<file path="src/rtl/plab5_mcore_mem_acc_tracked.sv">
// Level-checked memory gate: allowed requests pass combinationally, denied ones get a local reply next cycle,
// and responses return in acceptance order. Backpressure: net_req_rdy drops when tracking is full or draining.
module plab5_mcore_mem_acc_tracked #(
    parameter int p_opaque_nbits = 8,
    parameter int p_addr_nbits   = 32,
    parameter int p_data_nbits   = 32,
    parameter int p_level_nbits  = 2,
    parameter int p_num_pending  = 4,
    localparam int c_len_nbits   = $clog2(p_data_nbits / 8),
    localparam int c_req_nbits   = 3 + p_opaque_nbits + p_addr_nbits + c_len_nbits + p_data_nbits,
    localparam int c_resp_nbits  = 3 + p_opaque_nbits + c_len_nbits + p_data_nbits
) (
    input  logic                      clk,
    input  logic                      reset,
    input  logic [p_level_nbits-1:0]  mem_sec_level,
    input  logic [p_level_nbits-1:0]  req_sec_level,
    input  logic [c_req_nbits-1:0]    net_req_msg,
    input  logic                      net_req_val,
    output logic                      net_req_rdy,
    output logic [c_req_nbits-1:0]    mem_req_msg,
    output logic                      mem_req_val,
    input  logic                      mem_req_rdy,
    input  logic [c_resp_nbits-1:0]   mem_resp_msg,
    input  logic                      mem_resp_val,
    output logic                      mem_resp_rdy,
    output logic [c_resp_nbits-1:0]   net_resp_msg,
    output logic                      net_resp_val,
    input  logic                      net_resp_rdy,
    output logic [p_level_nbits-1:0]  resp_sec_level,
    output logic                      viol_pulse,
    output logic [15:0]               viol_count
);

    localparam int c_ptr_nbits = $clog2(p_num_pending);
    localparam logic [c_ptr_nbits:0] c_full = (c_ptr_nbits + 1)'(p_num_pending);

    typedef enum logic {ST_RUN, ST_DRAIN} state_t;

    state_t                     state_q, state_d;
    logic [p_level_nbits-1:0]   lvl_q;
    logic [c_ptr_nbits-1:0]     wr_ptr_q, rd_ptr_q;
    logic [c_ptr_nbits:0]       count_q;

    logic                       ent_denied [p_num_pending];
    logic [p_level_nbits-1:0]   ent_level  [p_num_pending];
    logic [2:0]                 ent_type   [p_num_pending];
    logic [p_opaque_nbits-1:0]  ent_opaque [p_num_pending];

    logic [2:0]                 req_type;
    logic [p_opaque_nbits-1:0]  req_opaque;
    logic                       req_allowed, fifo_empty, fifo_full;
    logic                       accept_ok, resp_ok, push, pop;

    assign req_type    = net_req_msg[c_req_nbits-1 -: 3];
    assign req_opaque  = net_req_msg[c_req_nbits-4 -: p_opaque_nbits];
    assign req_allowed = (req_sec_level >= lvl_q);
    assign fifo_empty  = (count_q == '0);
    assign fifo_full   = (count_q == c_full);

    always_ff @(posedge clk) begin
        if (reset) state_q <= ST_RUN;
        else       state_q <= state_d;
    end

    // A level change only takes effect once every in-flight access has answered.
    always_comb begin
        state_d = state_q;
        case (state_q)
            ST_RUN:   if (mem_sec_level != lvl_q) state_d = ST_DRAIN;
            ST_DRAIN: if (fifo_empty)             state_d = ST_RUN;
            default:  state_d = ST_RUN;
        endcase
    end

    always_comb begin
        accept_ok    = (state_q == ST_RUN) && !reset && !fifo_full;
        mem_req_msg  = net_req_msg;
        mem_req_val  = accept_ok && req_allowed && net_req_val;
        net_req_rdy  = accept_ok && (req_allowed ? mem_req_rdy : 1'b1);
        push         = net_req_val && net_req_rdy;

        resp_ok      = !reset && !fifo_empty;
        net_resp_val = resp_ok && (ent_denied[rd_ptr_q] || mem_resp_val);
        mem_resp_rdy = resp_ok && !ent_denied[rd_ptr_q] && net_resp_rdy;
        net_resp_msg = mem_resp_msg;
        if (ent_denied[rd_ptr_q])
            net_resp_msg = {ent_type[rd_ptr_q], ent_opaque[rd_ptr_q],
                            {c_len_nbits{1'b0}}, {p_data_nbits{1'b0}}};
        resp_sec_level = fifo_empty ? '0 : ent_level[rd_ptr_q];
        pop          = net_resp_val && net_resp_rdy;
    end

    always_ff @(posedge clk) begin
        if (push) begin
            ent_denied[wr_ptr_q] <= !req_allowed;
            ent_level[wr_ptr_q]  <= req_sec_level;
            ent_type[wr_ptr_q]   <= req_type;
            ent_opaque[wr_ptr_q] <= req_opaque;
        end
    end

    always_ff @(posedge clk) begin
        if (reset) begin
            lvl_q      <= mem_sec_level;
            wr_ptr_q   <= '0;
            rd_ptr_q   <= '0;
            count_q    <= '0;
            viol_pulse <= 1'b0;
            viol_count <= 16'h0;
        end else begin
            if (state_q == ST_DRAIN && state_d == ST_RUN) lvl_q <= mem_sec_level;
            if (push) wr_ptr_q <= wr_ptr_q + c_ptr_nbits'(1);
            if (pop)  rd_ptr_q <= rd_ptr_q + c_ptr_nbits'(1);
            case ({push, pop})
                2'b10:   count_q <= count_q + (c_ptr_nbits + 1)'(1);
                2'b01:   count_q <= count_q - (c_ptr_nbits + 1)'(1);
                default: count_q <= count_q;
            endcase
            viol_pulse <= push && !req_allowed;
            if (push && !req_allowed && viol_count != 16'hFFFF)
                viol_count <= viol_count + 16'd1;
        end
    end

endmodule
</file>
<file path="config.mk">
export PLATFORM = ihp-sg13g2
export DESIGN_NAME = plab5_mcore_mem_acc_tracked
export DESIGN_NICKNAME = d
export VERILOG_FILES = /design/src/rtl/plab5_mcore_mem_acc_tracked.sv
export SDC_FILE = /design/constraint.sdc
export NUM_CORES = 1
export LEC_CHECK = 0
export BUFFER_PORTS_ARGS = -buffer_cell sg13g2_buf_2
export CELL_PAD_IN_SITES_DETAIL_PLACEMENT = 2
export CELL_PAD_IN_SITES_GLOBAL_PLACEMENT = 2
export CORE_MARGIN = 22
export CORE_UTILIZATION = 26
export DETAILED_ROUTE_END_ITERATION = 7
export HOLD_SLACK_MARGIN = 0.08
export PLACE_DENSITY_LB_ADDON = 0.1
export SETUP_SLACK_MARGIN = 0.5
export SYNTH_ARGS = -nofsm -noshare
export SYNTH_HDL_FRONTEND = slang
export SYNTH_SLANG_ARGS = --single-unit
</file>
<file path="constraint.sdc">
create_clock -name clk -period 1.3 [get_ports clk]
set_input_delay 0.13 -clock clk [delete_from_list [all_inputs] [get_ports clk]]
set_output_delay 0.13 -clock clk [all_outputs]
set_load 0.03 [all_outputs]
</file>
<file path="ihp-sg13g2_excerpts/config.mk">
# Excerpt of ihp-sg13g2/config.mk
# The design's config.mk overrides what is set with ?=.
export DONT_USE_CELLS += \
sg13g2_lgcp_1 \
sg13g2_sighold \
sg13g2_slgcp_1 \
sg13g2_dfrbp_2
export CORE_MARGIN ?= 17.5
export PLACE_DENSITY ?= 0.65
export MIN_ROUTING_LAYER    ?= Metal2
export MAX_ROUTING_LAYER    ?= Metal5
</file>
<file path="ihp-sg13g2_excerpts/tech.lef">
# Excerpt of ihp-sg13g2/lef/sg13g2_tech.lef
LAYER Metal2
  TYPE ROUTING ;
  DIRECTION VERTICAL ;
  PITCH 0.48 ;
  WIDTH 0.20 ;
END Metal2
LAYER Metal3
  TYPE ROUTING ;
  DIRECTION HORIZONTAL ;
  PITCH 0.42 ;
  WIDTH 0.20 ;
END Metal3
LAYER Metal4
  TYPE ROUTING ;
  DIRECTION VERTICAL ;
  PITCH 0.48 ;
  WIDTH 0.20 ;
END Metal4
LAYER Metal5
  TYPE ROUTING ;
  DIRECTION HORIZONTAL ;
  PITCH 0.42 ;
  WIDTH 0.20 ;
END Metal5
# Excerpt of ihp-sg13g2/lef/sg13g2_stdcell.lef
SITE CoreSite
  CLASS CORE ;
  SIZE 0.48 BY 3.78 ;
END CoreSite
</file>
<file path="ihp-sg13g2_excerpts/setRC.tcl">
# Excerpt of ihp-sg13g2/setRC.tcl
# kohm/um and pF/um, for estimates until the routed wires are extracted.
set_layer_rc -layer Metal2 -resistance 2.53519E-03 -capacitance 1.69121E-04
set_layer_rc -layer Metal3 -resistance 1.54329E-03 -capacitance 1.82832E-04
set_layer_rc -layer Metal4 -resistance 6.31424E-04 -capacitance 1.66454E-04
set_layer_rc -layer Metal5 -resistance 6.84051E-04 -capacitance 8.57431E-05
set_wire_rc -signal -resistance 2.07259E-03 -capacitance 1.73072E-04
set_wire_rc -clock -resistance 2.48603E-03 -capacitance 1.44812E-04
</file>
<file path="ihp-sg13g2_excerpts/cells.lib">
/* Parts of the Liberty data used for synthesis and timing (excerpt, values as in the source).
   Cells: for some kinds of gate, the type with the most total area after synthesis of run 1. Some
   cells of the worst setup path after synthesis of run 1 are included. Delay tables are given for
   some arcs of that path. Of an arc's conditions, only those that set its delay on the path are
   kept. The other tables are samples, cut to their first index points. Other cells, attributes and
   tables are omitted. */
/* ihp-sg13g2/lib/sg13g2_stdcell_typ_1p20V_25C.lib */
library (sg13g2_stdcell_typ_1p20V_25C) {
  delay_model : table_lookup;
  capacitive_load_unit (1,pf);
  leakage_power_unit : "1pW";
  time_unit : "1ns";
  voltage_unit : "1V";
  input_threshold_pct_fall : 50;
  input_threshold_pct_rise : 50;
  nom_temperature : 25;
  nom_voltage : 1.2;
  output_threshold_pct_fall : 50;
  output_threshold_pct_rise : 50;
  slew_lower_threshold_pct_fall : 20;
  slew_lower_threshold_pct_rise : 20;
  slew_upper_threshold_pct_fall : 80;
  slew_upper_threshold_pct_rise : 80;
  operating_conditions (sg13g2_stdcell_typ_1p20V_25C) {
    process : 1;
    temperature : 25;
    voltage : 1.2;
  }
  power_lut_template (POWER_7x7ds1) {
    variable_1 : input_transition_time;
    variable_2 : total_output_net_capacitance;
  }
  lu_table_template (TIMING_DELAY_7x7ds1) {
    variable_1 : input_net_transition;
    variable_2 : total_output_net_capacitance;
  }
  power_lut_template (passive_POWER_7x1ds1) {
    variable_1 : input_transition_time;
  }
  cell (sg13g2_and3_1) {
    area : 12.7008;
    pin (X) {
      direction : "output";
      function : "(A*B*C)";
      max_capacitance : 0.3;
      timing () {
        related_pin : "C";
        timing_sense : positive_unate;
        timing_type : combinational;
        cell_rise (TIMING_DELAY_7x7ds1) {
          index_1 ("0.0186, 0.0966, 0.174, 0.3294, 0.6408, 1.263, 2.5074");
          index_2 ("0.001, 0.0234, 0.039, 0.0648, 0.108, 0.18, 0.3");
          values ( \
            "0.102966, 0.178324, 0.22243, 0.294124, 0.413739, 0.612853, 0.944214", \
            "0.132, 0.208011, 0.252019, 0.323793, 0.443281, 0.642261, 0.973695", \
            "0.152779, 0.230248, 0.274508, 0.346346, 0.466001, 0.665074, 0.997022", \
            "0.18448, 0.264937, 0.309197, 0.381143, 0.500783, 0.699853, 1.03113", \
            "0.230182, 0.31692, 0.361601, 0.433694, 0.553215, 0.752401, 1.08406", \
            "0.288852, 0.39, 0.4359, 0.508476, 0.62829, 0.827051, 1.15799", \
            "0.366046, 0.489932, 0.541633, 0.617824, 0.73948, 0.938305, 1.27002" \
          );
        }
      }
    }
    pin (A) {
      direction : "input";
      capacitance : 0.00253572;
    }
    pin (B) {
      direction : "input";
      capacitance : 0.00251441;
    }
    pin (C) {
      direction : "input";
      capacitance : 0.00252248;
    }
  }
  cell (sg13g2_buf_1) {
    area : 7.2576;
    cell_leakage_power : 110.317;
    pin (X) {
      direction : "output";
      function : "A";
      max_capacitance : 0.3;
      timing () {
        related_pin : "A";
        timing_sense : positive_unate;
        timing_type : combinational;
        cell_fall (TIMING_DELAY_7x7ds1) {
          index_1 ("0.0186, 0.0966, 0.174, 0.3294, 0.6408, 1.263, 2.5074");
          index_2 ("0.001, 0.0234, 0.039, 0.0648, 0.108, 0.18, 0.3");
          values ( \
            "0.0526983, 0.107891, 0.142774, 0.200168, 0.296146, 0.455843, 0.722237", \
            "0.0854813, 0.142136, 0.177085, 0.234525, 0.330515, 0.491617, 0.756459", \
            "0.105421, 0.163464, 0.198522, 0.256115, 0.352066, 0.511884, 0.778005", \
            "0.132725, 0.194589, 0.229552, 0.287209, 0.383192, 0.54323, 0.809102", \
            "0.16867, 0.237272, 0.27227, 0.32979, 0.425438, 0.585066, 0.851331", \
            "0.212305, 0.292907, 0.329177, 0.387075, 0.482603, 0.641712, 0.908017", \
            "0.262584, 0.362418, 0.402889, 0.463657, 0.559591, 0.719389, 0.985341" \
          );
        }
      }
    }
    pin (A) {
      direction : "input";
      capacitance : 0.00226339;
    }
  }
  cell (sg13g2_dfrbpq_1) {
    area : 48.9888;
    cell_leakage_power : 510.516;
    pin (Q) {
      direction : "output";
      function : "IQ";
      max_capacitance : 0.3;
    }
    pin (CLK) {
      direction : "input";
      capacitance : 0.00276968;
      internal_power () {
        rise_power (passive_POWER_7x1ds1) {
          index_1 ("0.0186, 0.0966, 0.174");
          values ( \
            "0.0110468, 0.0106605, 0.0106869" \
          );
        }
      }
    }
    pin (D) {
      direction : "input";
      capacitance : 0.00141962;
    }
    pin (RESET_B) {
      direction : "input";
      capacitance : 0.00508666;
    }
    ff (IQ,IQN) {
      clear : "RESET_B'";
      clocked_on : "CLK";
      next_state : "D";
    }
  }
  cell (sg13g2_mux2_1) {
    area : 18.144;
    cell_leakage_power : 246.339;
    pin (X) {
      direction : "output";
      function : "(!S*A0)+(S*A1)";
      max_capacitance : 0.3;
      timing () {
        related_pin : "S";
        timing_sense : negative_unate;
        timing_type : combinational;
        when : "(A0 * !A1)";
        cell_fall (TIMING_DELAY_7x7ds1) {
          index_1 ("0.0186, 0.0966, 0.174, 0.3294, 0.6408, 1.263, 2.5074");
          index_2 ("0.001, 0.0234, 0.039, 0.0648, 0.108, 0.18, 0.3");
          values ( \
            "0.138607, 0.204684, 0.240811, 0.299048, 0.395457, 0.555442, 0.821987", \
            "0.171992, 0.237997, 0.274246, 0.332492, 0.428918, 0.58914, 0.855724", \
            "0.193266, 0.259153, 0.295551, 0.353757, 0.450214, 0.610351, 0.876965", \
            "0.223782, 0.289763, 0.326061, 0.384371, 0.480781, 0.640974, 0.90745", \
            "0.268417, 0.334422, 0.370815, 0.429111, 0.525507, 0.685743, 0.952196", \
            "0.330238, 0.396961, 0.433315, 0.491585, 0.588106, 0.748273, 1.01484", \
            "0.412935, 0.481315, 0.517845, 0.576458, 0.672935, 0.833431, 1.0999" \
          );
        }
      }
      internal_power () {
        related_pin : "S";
        rise_power (POWER_7x7ds1) {
          index_1 ("0.0186, 0.0966");
          index_2 ("0.001, 0.0234");
          values ( \
            "0.00907677, 0.00945737", \
            "0.00898543, 0.00934673" \
          );
        }
      }
    }
    pin (A0) {
      direction : "input";
      capacitance : 0.00278055;
    }
    pin (A1) {
      direction : "input";
      capacitance : 0.00288461;
    }
    pin (S) {
      direction : "input";
      capacitance : 0.00505031;
    }
  }
}
</file>
**After elaboration in Yosys (flattened, before gate mapping)**

Memories as Yosys holds them, arrays and structs flattened. A register that Yosys moved wholly into a read port is not among the register bits.
Cells that the tools add are included.

- Add/subtract/negate cells: 5
- Magnitude comparators: 1
- Multiplexer cells: 19
- Reductions and logical operators: 23
- Bitwise gates (word level): 2
- Equality and inequality tests: 5

Operators by type and width:

| operator | number |
|---|---|
| 45-bit two-way mux | 1 |
| 2-bit two-way mux | 11 |
| 16-bit by 1-bit adder with 16-bit output, second input constant | 1 |
| 16-bit != test, second input constant | 1 |
| 1-bit logical AND | 14 |
| 3-bit one-hot mux with 2 select lines | 1 |
| 1-bit zero test | 5 |
| 1-bit two-way mux | 5 |
| 2-bit by 1-bit adder with 2-bit output, second input constant | 2 |
| 2-bit nonzero test | 2 |
| 3-bit by 1-bit adder with 3-bit output, second input constant | 1 |
| 3-bit equality test, second input constant | 1 |
| 3-bit zero test | 1 |
| 3-bit by 1-bit subtractor with 3-bit output, second input constant | 1 |
| 2-bit by 1-bit equality test with 1-bit output, second input constant | 1 |
| 2-bit equality test, second input constant | 1 |
| 2-bit greater-or-equal comparator | 1 |
| 2-bit != test | 1 |
| 1-bit inverter | 2 |
| 1-bit one-hot mux with 2 select lines | 1 |
| 1-bit logical OR | 1 |

- RAM bits: 56
- Register bits: 27
- Output and inout port bits: 145
- Memories: 4
- Logic and storage cells: 66

Memories:

| memory | depth | bits a word | rd ports | clocked after memory_dff | wr ports | RTL line | source |
|---|---|---|---|---|---|---|---|
| ent_opaque | 4 | 8 | 1 | 1 | 1 | 47 | `logic [p_opaque_nbits-1:0] ent_opaque [p_num_pending];` |
| ent_type | 4 | 3 | 1 | 1 | 1 | 46 | `logic [2:0] ent_type [p_num_pending];` |
| ent_level | 4 | 2 | 1 | 1 | 1 | 45 | `logic [p_level_nbits-1:0] ent_level [p_num_pending];` |
| ent_denied | 4 | 1 | 1 | 1 | 1 | 44 | `logic ent_denied [p_num_pending];` |

**Logic depth before layout (Yosys ltp)**

Gate-level depths: netlist of run 1.

- Depth in word-level cells: 7
- Depth in mapped cells: 9
- Mapped depth without buffers: 6

**Worst setup path before layout of run 1**

OpenSTA, ideal clock, no wires.

- Path type: register -> register
- Start: reg viol_count[0]
- End: reg viol_count[12]
- Setup time: 0.122 ns
- Cell stages (with the launch flop): 7
- Buffers on the path: 1
- Path slack: -0.005 ns
- Clock period less this slack: 1.305 ns
- Arrival time: 1.184 ns
- Required time: 1.178 ns
- Path through: dfrbpq_1 -> and3_1 -> nand4_1 -> buf_1 -> nor3_1 -> and3_1 -> mux2_1

- Longest elaborated chain between the ends: 2
- Elaborated cells between the ends (all ways): 3

RTL lines:

| what | RTL line | source |
|---|---|---|
| from (decl) | 31 | `output logic [15:0] viol_count` |
| from (signal assigned) | 121 | `viol_count <= viol_count + 16'd1;` |
| parallel branches: the longest is 2 deep, another holds 16-bit by 1-bit adder with 16-bit output | - |  |

Parallel ways; which one is timed is not known.
A chain may end at the register's enable or synchronous reset.

**Worst setup path after layout of run 1**

- Start: reg lvl_q[0]
- End: out net_req_rdy

- Longest elaborated chain between the ends: 3

RTL lines:

| what | RTL line | source |
|---|---|---|
| from (decl) | 40 | `logic [p_level_nbits-1:0] lvl_q;` |
| from (signal assigned) | 104 | `lvl_q <= mem_sec_level;` |
| from (signal assigned) | 111 | `if (state_q == ST_DRAIN && state_d == ST_RUN) lvl_q <= mem_sec_level;` |
| 2-bit greater-or-equal comparator | 56 | `assign req_allowed = (req_sec_level >= lvl_q);` |
| 1-bit two-way mux | 79 | `net_req_rdy = accept_ok && (req_allowed ? mem_req_rdy : 1'b1);` |
| 1-bit logical AND | 79 |  |
| to (decl) | 19 | `output logic net_req_rdy,` |

Every way passes these cells.

**The excerpt's cells in the synthesized netlist of run 1**

Instances and area:

| library cell | number | total area (µm²) |
|---|---|---|
| dfrbpq_1 | 85 | 4164.0 |
| mux2_1 | 65 | 1179.4 |
| buf_1 | 88 | 638.7 |
| and3_1 | 3 | 38.1 |
| other types (29) | 207 | 2482.0 |
| all cells | 448 | 8502.2 |

**Slew, load and delay along the worst setup path after synthesis of run 1**

OpenSTA, ideal clock, no wires.

- Path type: register -> register
- Launch clock arrival: 0.0000 ns

Arc by arc:

| library cell | timing arc | edge in and out | slew at the input (ns) | output load (pF) | arc delay (ns) |
|---|---|---|---|---|---|
| dfrbpq_1 | CLK->Q | rise->rise | 0.0000 | 0.0440 | 0.2698 |
| and3_1 | A->X | rise->rise | 0.1858 | 0.0123 | 0.1866 |
| nand4_1 | C->Y | rise->fall | 0.0707 | 0.0022 | 0.1063 |
| buf_1 | A->X | fall->fall | 0.0883 | 0.0259 | 0.1440 |
| nor3_1 | B->Y | fall->rise | 0.0877 | 0.0077 | 0.1539 |
| and3_1 | C->X | rise->rise | 0.1387 | 0.0081 | 0.1677 |
| mux2_1 | S->X | rise->fall | 0.0548 | 0.0014 | 0.1554 |

- Arrival time: 1.1836 ns
- Required time: 1.1782 ns
- Path slack: -0.0055 ns

==> run_results.csv, run 1 <==
group,metric,value,unit
outcome,outcome,"finished, violations left",
outcome,violations,"fanout limit, setup timing",
finish,layout_common_cells,"buf_8 (93), buf_2 (92), tiehi (85), dfrbpq_1 (65), buf_1 (57)",
worst_setup_path,timing.critical_path.mode_cell,"buf_2",
clock_network,sink_count,85,
routing,vias,3733,
logic_synthesis,syn-instance-count,448,
routing,routed_wl,23.3,mm
sta,max_slew_margin,91.2,%
clock_network,cts_root_buffer,"buf_8",
worst_setup_path,worstPathArrival,1.25,ns
sta,timing.clock.skew,0.00354,ns
routing,initial_drc_count,103,
clock_network,path_clk_slew,0.03,ns
place,place.gp.congestion,0.555,
sta,final_max_slew_viol_count,0,
power_and_ir_drop,power_density,817,nW/um^2
die,initial_utilization,26.5,%
worst_setup_path,critPathTopFamily,"buffers and inverters",
place,post_dp_cell_area,10400,um^2
grt,antenna_found_initial,0,
die,core_region_area,32100,um^2
die,chipWidth,225,um
sta,crit_share_post_route,107,%
sta,tightest_slew,0.220,ns
finish,flow.area_growth_from_synthesis,61.9,%
worst_setup_path,startpoint_type,"flip-flop",
logic_synthesis,synthDistinctLibCells,33,
sta,minimum_clock_period_after_layout,1.38,ns
finish,finish.utilization,42.9,%
sta,grt_setup_unrepaired,"true",
routing,antenna_violating_nets_post_route,0,
sta,final-hold-violation-count,0,
die,die-height,225,um
sta,final_critical_path_setup_slack,-0.0849,ns
flow_run,max_cap_violations,0,
clock_network,cts-root-to-sink-buffers,2,
worst_hold_path,hold_path_class,"in -> reg",
clock_network,cts_inserted_buffers,17,
finish,layout-drive-gt1-share,45.4,%
sta,final.setup.tns,-4.20,ns
routing,drt_first_pass_iters,4,
sta,fanout_violations,1,
routing,route.detailed.drc,0,
logic_synthesis,synth-warning-count,1,
worst_setup_path,crit_path_max_fanout,3,
power_and_ir_drop,vdd.ir_drop.worst,0.0199,V
worst_setup_path,end_kind,"output port",
routing,wl_per_cell,31.7,um
place,hpwlAfterDp,17.9,mm
worst_setup_path,critPathSlowestCell,"dfrbpq_2",
clock_network,worst_skew_pair.late_latency,0.30,ns
finish,seqCellArea,4200,um^2
finish,antenna_cells_inserted,0,
logic_synthesis,post_synthesis_register_bit_count,85,
worst_setup_path,critical_path_buffer_and_inverter_count,4,
worst_setup_path,cell_breakdown_of_the_critical_path,"nor2b_2 > buf_2 > a21oi_2 > buf_1 > buf_2 > a221oi_1 > buf_2",
grt,grt_pass1_vias,4336,
logic_synthesis,synth-xor-area-share,2.73,%
grt,grt_start_max_net_pins,17,
grt,grt_pass1_wl,34.4,mm
sta,endpoints_failing_setup,103,
sta,achievable-frequency,722,MHz
die,tapcell.inserted,0,
finish,layout_commonest_cell,"buf_8",
logic_synthesis,synth_sequential_area_ratio,49.0,%
finish,multi_input_comb_area,3700,um^2
finish,fillCellCount,2013,
logic_synthesis,synth_comb_area_leader,"multiplexers",
logic_synthesis,postSynthAreaPerCell,19.0,um^2
logic_synthesis,synth.cell_area,8500,um^2
die,design.die.area,50600,um^2
grt,global_route.usage.total,6.16,%
die,io-pin-count,277,
power_and_ir_drop,leakage,1270,nW
grt,grt_overflow_total,0,
clock_network,cts.htree.levels,4,
routing,via_density_per_instance,5.07,
worst_setup_path,critical-path-max-stage-delay,0.18,ns
finish,final_nets,855,
sta,fin_worst_hold_slack,0.162,ns
worst_setup_path,worst_ep_required_time,1.17,ns
logic_synthesis,synthSimpleGateAreaFrac,13.6,%
worst_setup_path,criticalPathCategory,"reg -> out",
logic_synthesis,post_synth_mux_area_share,20.1,%
finish,finish.instance_area,13800,um^2
logic_synthesis,synth_compound_area_share,3.39,%
place,portBuffers,144,
die,core.rowCount,47,
clock_network,cts_tree,"done",
==> metrics by stage <==
stage / setup WS, ns / cells / power [mW]
final: -0.0849 / 736 / 11.2
after CTS: -0.106 / 718 / 11.1
after floorplan: 0.0866 / 532 / 6.48
after detailed placement: -0.0828 / 638 / 7.11
after global routing: -0.204 / 736 / 11.7
after global placement: -0.0619 / 638 / 7.05
==> layer usage <==
layer   up-vias  share of wire [%]  track usage, %  wire length [um]
Metal1     2013                  -               -                 -
Metal2     1664                 57            15.9             13400
Metal3       56                 41            9.15              9580
Metal4        0                1.6           0.442               370
Metal5        -                  0               0                 0
==> what timing repair did <==
action                                  4_1_cts  5_1_grt
endpoints found under the setup margin      146      150
gates resized for setup                     199       54
hold buffers                                 13        0
hold endpoints to repair                     46        0
setup buffers                                35       18
pin swaps                                    29       19
==> power breakdown <==
part / switching, mW / internal [mW]
clock network: 0.909 / 1.90
logic: 1.52 / 2.44
registers: 0.194 / 4.28
==> cell usage after synthesis <==
cell type  number  area [um^2]
dfrbpq_1       85         4160
and2_1         36          327
nor2_1         23          167
inv_1          10         54.4
nor4_1          6         65.3
nor2b_2         2         25.4
o21ai_1        10         90.7
a21o_1          4         50.8
nand2b_1        3         27.2
and3_1          3         38.1
xor2_1          3         43.5
nor3_2          2         32.7
buf_16          2         90.7
mux4_1         14          533
a21oi_2         1         14.5
xnor2_1        13          189
nand3_1         6         54.4
mux2_1         65         1180
or2_1           2         18.1
buf_4           7          102
nor2b_1        10         90.7
buf_2           1         9.07
and4_1          1         14.5
nand3b_1        2         25.4
tiehi           1         7.26
a221oi_1        2         29.0
nor3_1         13          118
buf_1          88          639
a22oi_1         2         21.7
buf_8           2         47.2
a21oi_1         9         81.6
nand4_1         2         21.8
nand2_1        18          131
==> layout make-up <==
cell class	instances	share of cell area, %
timing repair buffer	272	31.6
sequential	85	30.5
multi-input combinational	252	26.9
clock buffer	21	5.66
tie	85	4.48
clock inverter	11	0.435
inverter	10	0.409
==> flip-flops by register name, indices dropped and copies added (netlist names), named ones only <==
| signal | flops |
|---|---|
| count_q | 3 |
| ent_denied | 4 |
| ent_level | 8 |
| ent_opaque | 32 |
| ent_type | 12 |
| lvl_q | 2 |
| rd_ptr_q | 2 |
| state_q | 1 |
| viol_count | 16 |
| viol_pulse | 1 |
| wr_ptr_q | 2 |
==> worst reg2reg max path, stage by stage (launching register included) <==
cell and delay [ns]:
dfrbpq_2 0.18, nor2b_2 0.12, buf_2 0.09, buf_1 0.07
a21o_1 0.12, nand4_1 0.09, buf_2 0.12, buf_8 0.09
nor3_2 0.13, buf_2 0.12, nand2b_1 0.07, a21oi_2 0.06
==> path summary, 6_finish.rpt <==
kind	start	endpoint	slack (ns)	cells after the start
worst min-delay path	net_req_val	viol_count[11]	0.16	5
worst max register to register	lvl_q[0]	viol_count[15]	-0.08	11
worst min register to register	ent_level[1][1]	ent_level[1][1]	0.29	2
worst max-delay path	lvl_q[0]	net_req_rdy	-0.08	7
==> kinds of logic after synthesis <==
kind of cell | count (synthesis)
flip-flops | 85
AO/OA/AOI/OAI | 28
AND/OR/NAND/NOR | 129
XOR/XNOR | 16
other | 1
buffers and inverters | 110
multiplexers | 79
(Power assumes the default switching activity.)
==> run 2: changes to the inputs <==
--- a/config.mk
+++ b/config.mk
@@ -8,7 +8,6 @@
 export BUFFER_PORTS_ARGS = -buffer_cell sg13g2_buf_2
 export CELL_PAD_IN_SITES_DETAIL_PLACEMENT = 2
 export CELL_PAD_IN_SITES_GLOBAL_PLACEMENT = 2
-export CORE_MARGIN = 22
 export CORE_UTILIZATION = 26
 export DETAILED_ROUTE_END_ITERATION = 7
 export HOLD_SLACK_MARGIN = 0.08
==> run_results.csv, run 2 (synthesis gave the netlist of run 1 again) <==
group,metric,value,unit
finish,largest_registers,"ent_opaque x32, viol_count x16, ent_type x12",
die,tapcell.inserted,0,
grt,grt_overflow_total,0,
worst_setup_path,timing.critical_path.mode_cell,"buf_8",
grt,grt_start_max_net_pins,17,
power_and_ir_drop,power.combinational.fraction,34.5,%
sta,max_slew_margin,91.3,%
worst_setup_path,crit_path_max_fanout,6,
finish,finish.utilization,43.3,%
power_and_ir_drop,pwr-share-seq,40.4,%
finish,finish.instance_area,13900,um^2
sta,endpoints_failing_setup,57,
worst_setup_path,critPathSlowestCell,"mux4_1",
sta,achievable-frequency,746,MHz
finish,antenna_cells_inserted,0,
sta,crit_share_post_route,103,%
die,design.die.area,46600,um^2
grt,grt_pass1_wl,33.5,mm
die,chipWidth,216,um
routing,via_density_per_instance,5.13,
routing,vias,3672,
sta,minimum_clock_period_after_layout,1.34,ns
worst_setup_path,startpoint_type,"flip-flop",
finish,final_nets,835,
place,post_dp_cell_area,10200,um^2
clock_network,cts_inserted_buffers,17,
clock_network,sink_count,85,
place,hpwlAfterDp,17.6,mm
power_and_ir_drop,power.switching,2.59,mW
die,io-pin-count,277,
clock_network,path_clk_slew,0.03,ns
worst_hold_path,hold_path_class,"in -> reg",
die,core.rowCount,47,
outcome,violations,"fanout limit, setup timing",
outcome,outcome,"finished, violations left",
clock_network,cts.htree.levels,4,
worst_setup_path,end_kind,"output port",
sta,final-hold-violation-count,0,
grt,global_route.usage.total,6.53,%
finish,largest_register_ffs,32,
flow_run,max_cap_violations,0,
sta,tightest_slew,0.218,ns
clock_network,worst_skew_pair.late_latency,0.30,ns
die,die-height,216,um
worst_setup_path,worst_ep_required_time,1.17,ns
routing,routed_wl,23.3,mm
finish,max_flop_register,"ent_opaque",
routing,drt_first_pass_iters,4,
grt,grt_pass1_vias,4292,
finish,flow.area_growth_from_synthesis,63.2,%
place,portBuffers,144,
sta,final_max_slew_viol_count,0,
routing,route.detailed.drc,0,
power_and_ir_drop,finalPower,11.2,mW
power_and_ir_drop,leakage,1270,nW
die,core_region_area,32100,um^2
sta,fanout_violations,1,
place,place.gp.congestion,0.500,
die,initial_utilization,26.5,%
routing,wl_per_cell,32.6,um
power_and_ir_drop,sw_frac_of_total,23.2,%
power_and_ir_drop,power.internal,8.56,mW
worst_setup_path,critical-path-max-stage-delay,0.28,ns
sta,timing.clock.skew,0.00452,ns
routing,initial_drc_count,148,
finish,layout_commonest_cell,"buf_2",
routing,antenna_violating_nets_post_route,0,
grt,grt-busiest-layer,"Metal2",
grt,use_metal3,10.4,%
worst_setup_path,criticalPathCategory,"reg -> out",
sta,final_critical_path_setup_slack,-0.0410,ns
clock_network,cts-root-to-sink-buffers,2,
grt,use_metal4,0.912,%
finish,layout_common_cells,"buf_2 (96), tiehi (85), buf_8 (85), dfrbpq_1 (61), mux2_1 (54)",
sta,grt_setup_unrepaired,"true",
clock_network,cts_root_buffer,"buf_8",
sta,final.setup.tns,-1.28,ns
power_and_ir_drop,power_density,804,nW/um^2
grt,antenna_found_initial,0,
finish,layout-drive-gt1-share,48.7,%
power_and_ir_drop,power.clock.fraction,25.1,%
grt,gr-usage-metal2,15.4,%
clock_network,cts_tree,"done",
worst_setup_path,cell_breakdown_of_the_critical_path,"mux4_1 > buf_8 > buf_16 > mux2_2 > buf_8",
worst_setup_path,worstPathArrival,1.21,ns
power_and_ir_drop,vdd.ir_drop.worst,0.00868,V
## run 2: area by class of cell
type,instances,area (um^2)
clock buffer,21,778
clock inverter,11,59.9
fill,1983,18200
inverter,10,59.9
multi-input combinational,252,3730
sequential,85,4210
tie,85,617
timing repair buffer,252,4420
## run 2: power groups by stage
stage                     Clock [mW]  Sequential [mW]  Combinational [mW]
after floorplan                    0             4.44                2.04
after global placement             0             4.52                2.54
after detailed placement           0             4.53                2.58
after CTS                       2.87             4.51                3.72
after global routing            2.99             4.55                4.09
final                           2.80             4.50                3.85
## run 2: worst paths after layout
check / start / to / slack (ns) / cells after the start
worst max-delay path: flip-flop / net_resp_msg[41] / -0.04 / 5
worst min-delay path: reset / viol_count[10] / 0.11 / 3
worst max register to register: lvl_q[0] / viol_count[4] / -0.03 / 11
worst min register to register: ent_level[1][1] / ent_level[1][1] / 0.29 / 2
## run 2: worst max-delay path, delay by kind of cell (launching register included)
kind                   cells  cell delay [ns]
buffers and inverters      3             0.28
multiplexers               2             0.43
flip-flops                 1             0.21
## run 2: repair_timing
item                                    CTS  global route
setup buffers                            40             9
hold endpoints to repair                 46             0
endpoints found under the setup margin  145           150
pin swaps                                37            20
hold buffers                             13             0
resized for setup                       236            31
## run 2: metrics by stage
| step | setup slack, ns | std cells | hold WS [ns] |
|---|---|---|---|
| after floorplan | 0.0866 | 532 | 0.261 |
| after global placement | -0.00122 | 621 | 0.260 |
| after detailed placement | -0.0263 | 622 | 0.260 |
| after CTS | -0.0791 | 707 | 0.0808 |
| after global routing | -0.132 | 716 | 0.100 |
| final | -0.0410 | 716 | 0.109 |
## run 2: metal layers
layer   wire (um)  vias to the layer above  share of wire (%)
Metal1          -                     1972                  -
Metal2      12600                     1645                 54
Metal3      10200                       51                 44
Metal4        527                        4                2.3
Metal5          8                        -              0.034
==> run 3: changes to the inputs <==
--- a/config.mk
+++ b/config.mk
@@ -12,6 +12,7 @@
 export DETAILED_ROUTE_END_ITERATION = 7
 export HOLD_SLACK_MARGIN = 0.08
 export PLACE_DENSITY_LB_ADDON = 0.1
+export RECOVER_POWER = 100
 export SETUP_SLACK_MARGIN = 0.5
 export SYNTH_ARGS = -nofsm -noshare
 export SYNTH_HDL_FRONTEND = slang
==> run_results.csv, run 3 (synthesis gave the netlist of run 1 again) <==
group,metric,value,unit
power_and_ir_drop,vdd.ir_drop.worst,0.00870,V
worst_setup_path,worst_ep_required_time,1.17,ns
sta,final_max_slew_viol_count,0,
place,numPlacedInstances,622,
sta,minimum_clock_period_after_layout,1.34,ns
sta,crit_share_post_route,103,%
routing,initial_drc_count,147,
place,place.gp.congestion,0.500,
routing,route.detailed.drc,0,
die,tapcell.inserted,0,
finish,stdcell_count,716,
finish,final_nets,835,
routing,wl_per_cell,32.5,um
grt,grt_start_max_net_pins,17,
routing,drt_first_pass_iters,4,
finish,multi_input_comb_area,3720,um^2
worst_setup_path,worstPathArrival,1.21,ns
clock_network,cts_tree,"done",
routing,maxUsedRoutingLayer,"Metal5",
clock_network,cts_inserted_buffers,17,
clock_network,worst_skew_pair.late_latency,0.30,ns
routing,routed_wl,23.3,mm
routing,wl_metal4,552,um
worst_setup_path,crit_path_max_fanout,6,
clock_network,sink_count,85,
place,hpwlAfterDp,17.6,mm
finish,finish.utilization,43.1,%
finish,antenna_cells_inserted,0,
outcome,outcome,"finished, violations left",
finish,layout-drive-gt1-share,44.3,%
finish,fillCellCount,1990,
routing,vias,3691,
place,post_dp_cell_area,10200,um^2
worst_hold_path,hold_path_class,"in -> reg",
power_and_ir_drop,finalPower,11.1,mW
die,initial_utilization,26.5,%
grt,grt_pass1_wl,33.5,mm
finish,seqCellArea,4180,um^2
finish,finish.instance_area,13800,um^2
die,design.die.area,46600,um^2
finish,max_flop_register,"ent_opaque",
clock_network,cts-root-to-sink-buffers,2,
outcome,violations,"fanout limit, setup timing",
worst_setup_path,end_kind,"output port",
sta,grt_setup_unrepaired,"true",
routing,wl_metal3,10.2,mm
flow_run,max_cap_violations,0,
sta,fanout_violations,1,
die,io-pin-count,277,
die,chipWidth,216,um
worst_setup_path,criticalPathCategory,"reg -> out",
finish,flow.area_growth_from_synthesis,62.4,%
clock_network,cts.htree.levels,4,
grt,grt_pass1_vias,4292,
grt,antenna_found_initial,0,
routing,antenna_violating_nets_post_route,0,
sta,achievable-frequency,746,MHz
grt,grt_overflow_total,0,
worst_hold_path,hold_path.startpoint,"reset",
power_and_ir_drop,leakage,1270,nW
sta,max_slew_margin,91.3,%
finish,layout_common_cells,"tiehi (85), buf_8 (85), buf_2 (81), dfrbpq_1 (76), mux2_1 (54)",
sta,timing.clock.skew,0.00463,ns
die,core_region_area,32100,um^2
place,portBuffers,144,
die,core.rowCount,47,
routing,wirelength_metal2,12.5,mm
sta,tightest_slew,0.218,ns
sta,final-hold-violation-count,0,
clock_network,cts_root_buffer,"buf_8",
sta,final_critical_path_setup_slack,-0.0409,ns
finish,largest_register_ffs,32,
grt,global_route.usage.total,6.53,%
worst_setup_path,startpoint_type,"flip-flop",
routing,via_density_per_instance,5.16,
sta,endpoints_failing_setup,55,
clock_network,path_clk_slew,0.03,ns
die,die-height,216,um
power_and_ir_drop,power_density,806,nW/um^2
sta,final.setup.tns,-1.34,ns
worst_setup_path,reg2reg_from,"lvl_q[0]",
finish,largest_registers,"ent_opaque x32, viol_count x16, ent_type x12",
## run 3: worst max-delay path, stage by stage (launching register included)
cell      delay (ns)
dfrbpq_2        0.21
mux4_1          0.28
buf_8           0.11
buf_16          0.08
mux2_2          0.15
buf_8           0.09
## run 3: through the flow
step           hold WS [ns]  worst slack, ns
3_5_place_dp          0.260          -0.0263
3_3_place_gp          0.260         -0.00122
5_1_grt               0.100           -0.134
6_report              0.108          -0.0409
2_1_floorplan         0.261           0.0866
4_1_cts              0.0808          -0.0791
## run 3: what timing repair did
action,CTS,global route
hold buffers,13,0
endpoints found under the hold margin,46,0
setup buffers,40,9
pin swaps,37,20
gates resized for setup,236,31
endpoints found under the setup margin,145,150
## run 3: final timing paths
| path | endpoint | slack [ns] | cells past startpoint |
|---|---|---|---|
| min reg2reg | ent_level[1][1] | 0.29 | 2 |
| max | net_resp_msg[41] | -0.04 | 5 |
| max reg2reg | viol_count[4] | -0.03 | 11 |
| min | viol_count[9] | 0.11 | 3 |
## run 3: power breakdown
part / switching, mW / internal [mW]
clock: 0.893 / 1.90
sequential: 0.214 / 4.28
combinational: 1.47 / 2.36
total: 2.58 / 8.55
## run 3: layout make-up
type                            instances  area share (%)
Tie cell                               85            4.47
Clock inverter                         11           0.434
Timing Repair Buffer                  252            31.8
Inverter                               10           0.434
Clock buffer                           21            5.64
Multi-Input combinational cell        252            26.9
Sequential cell                        85            30.3
## run 3: layer usage
metal / up-vias / track usage (%)
Metal3: 53 / 10.4
Metal5: - / 0
Metal1: 1976 / -
Metal2: 1658 / 15.4
Metal4: 4 / 0.912
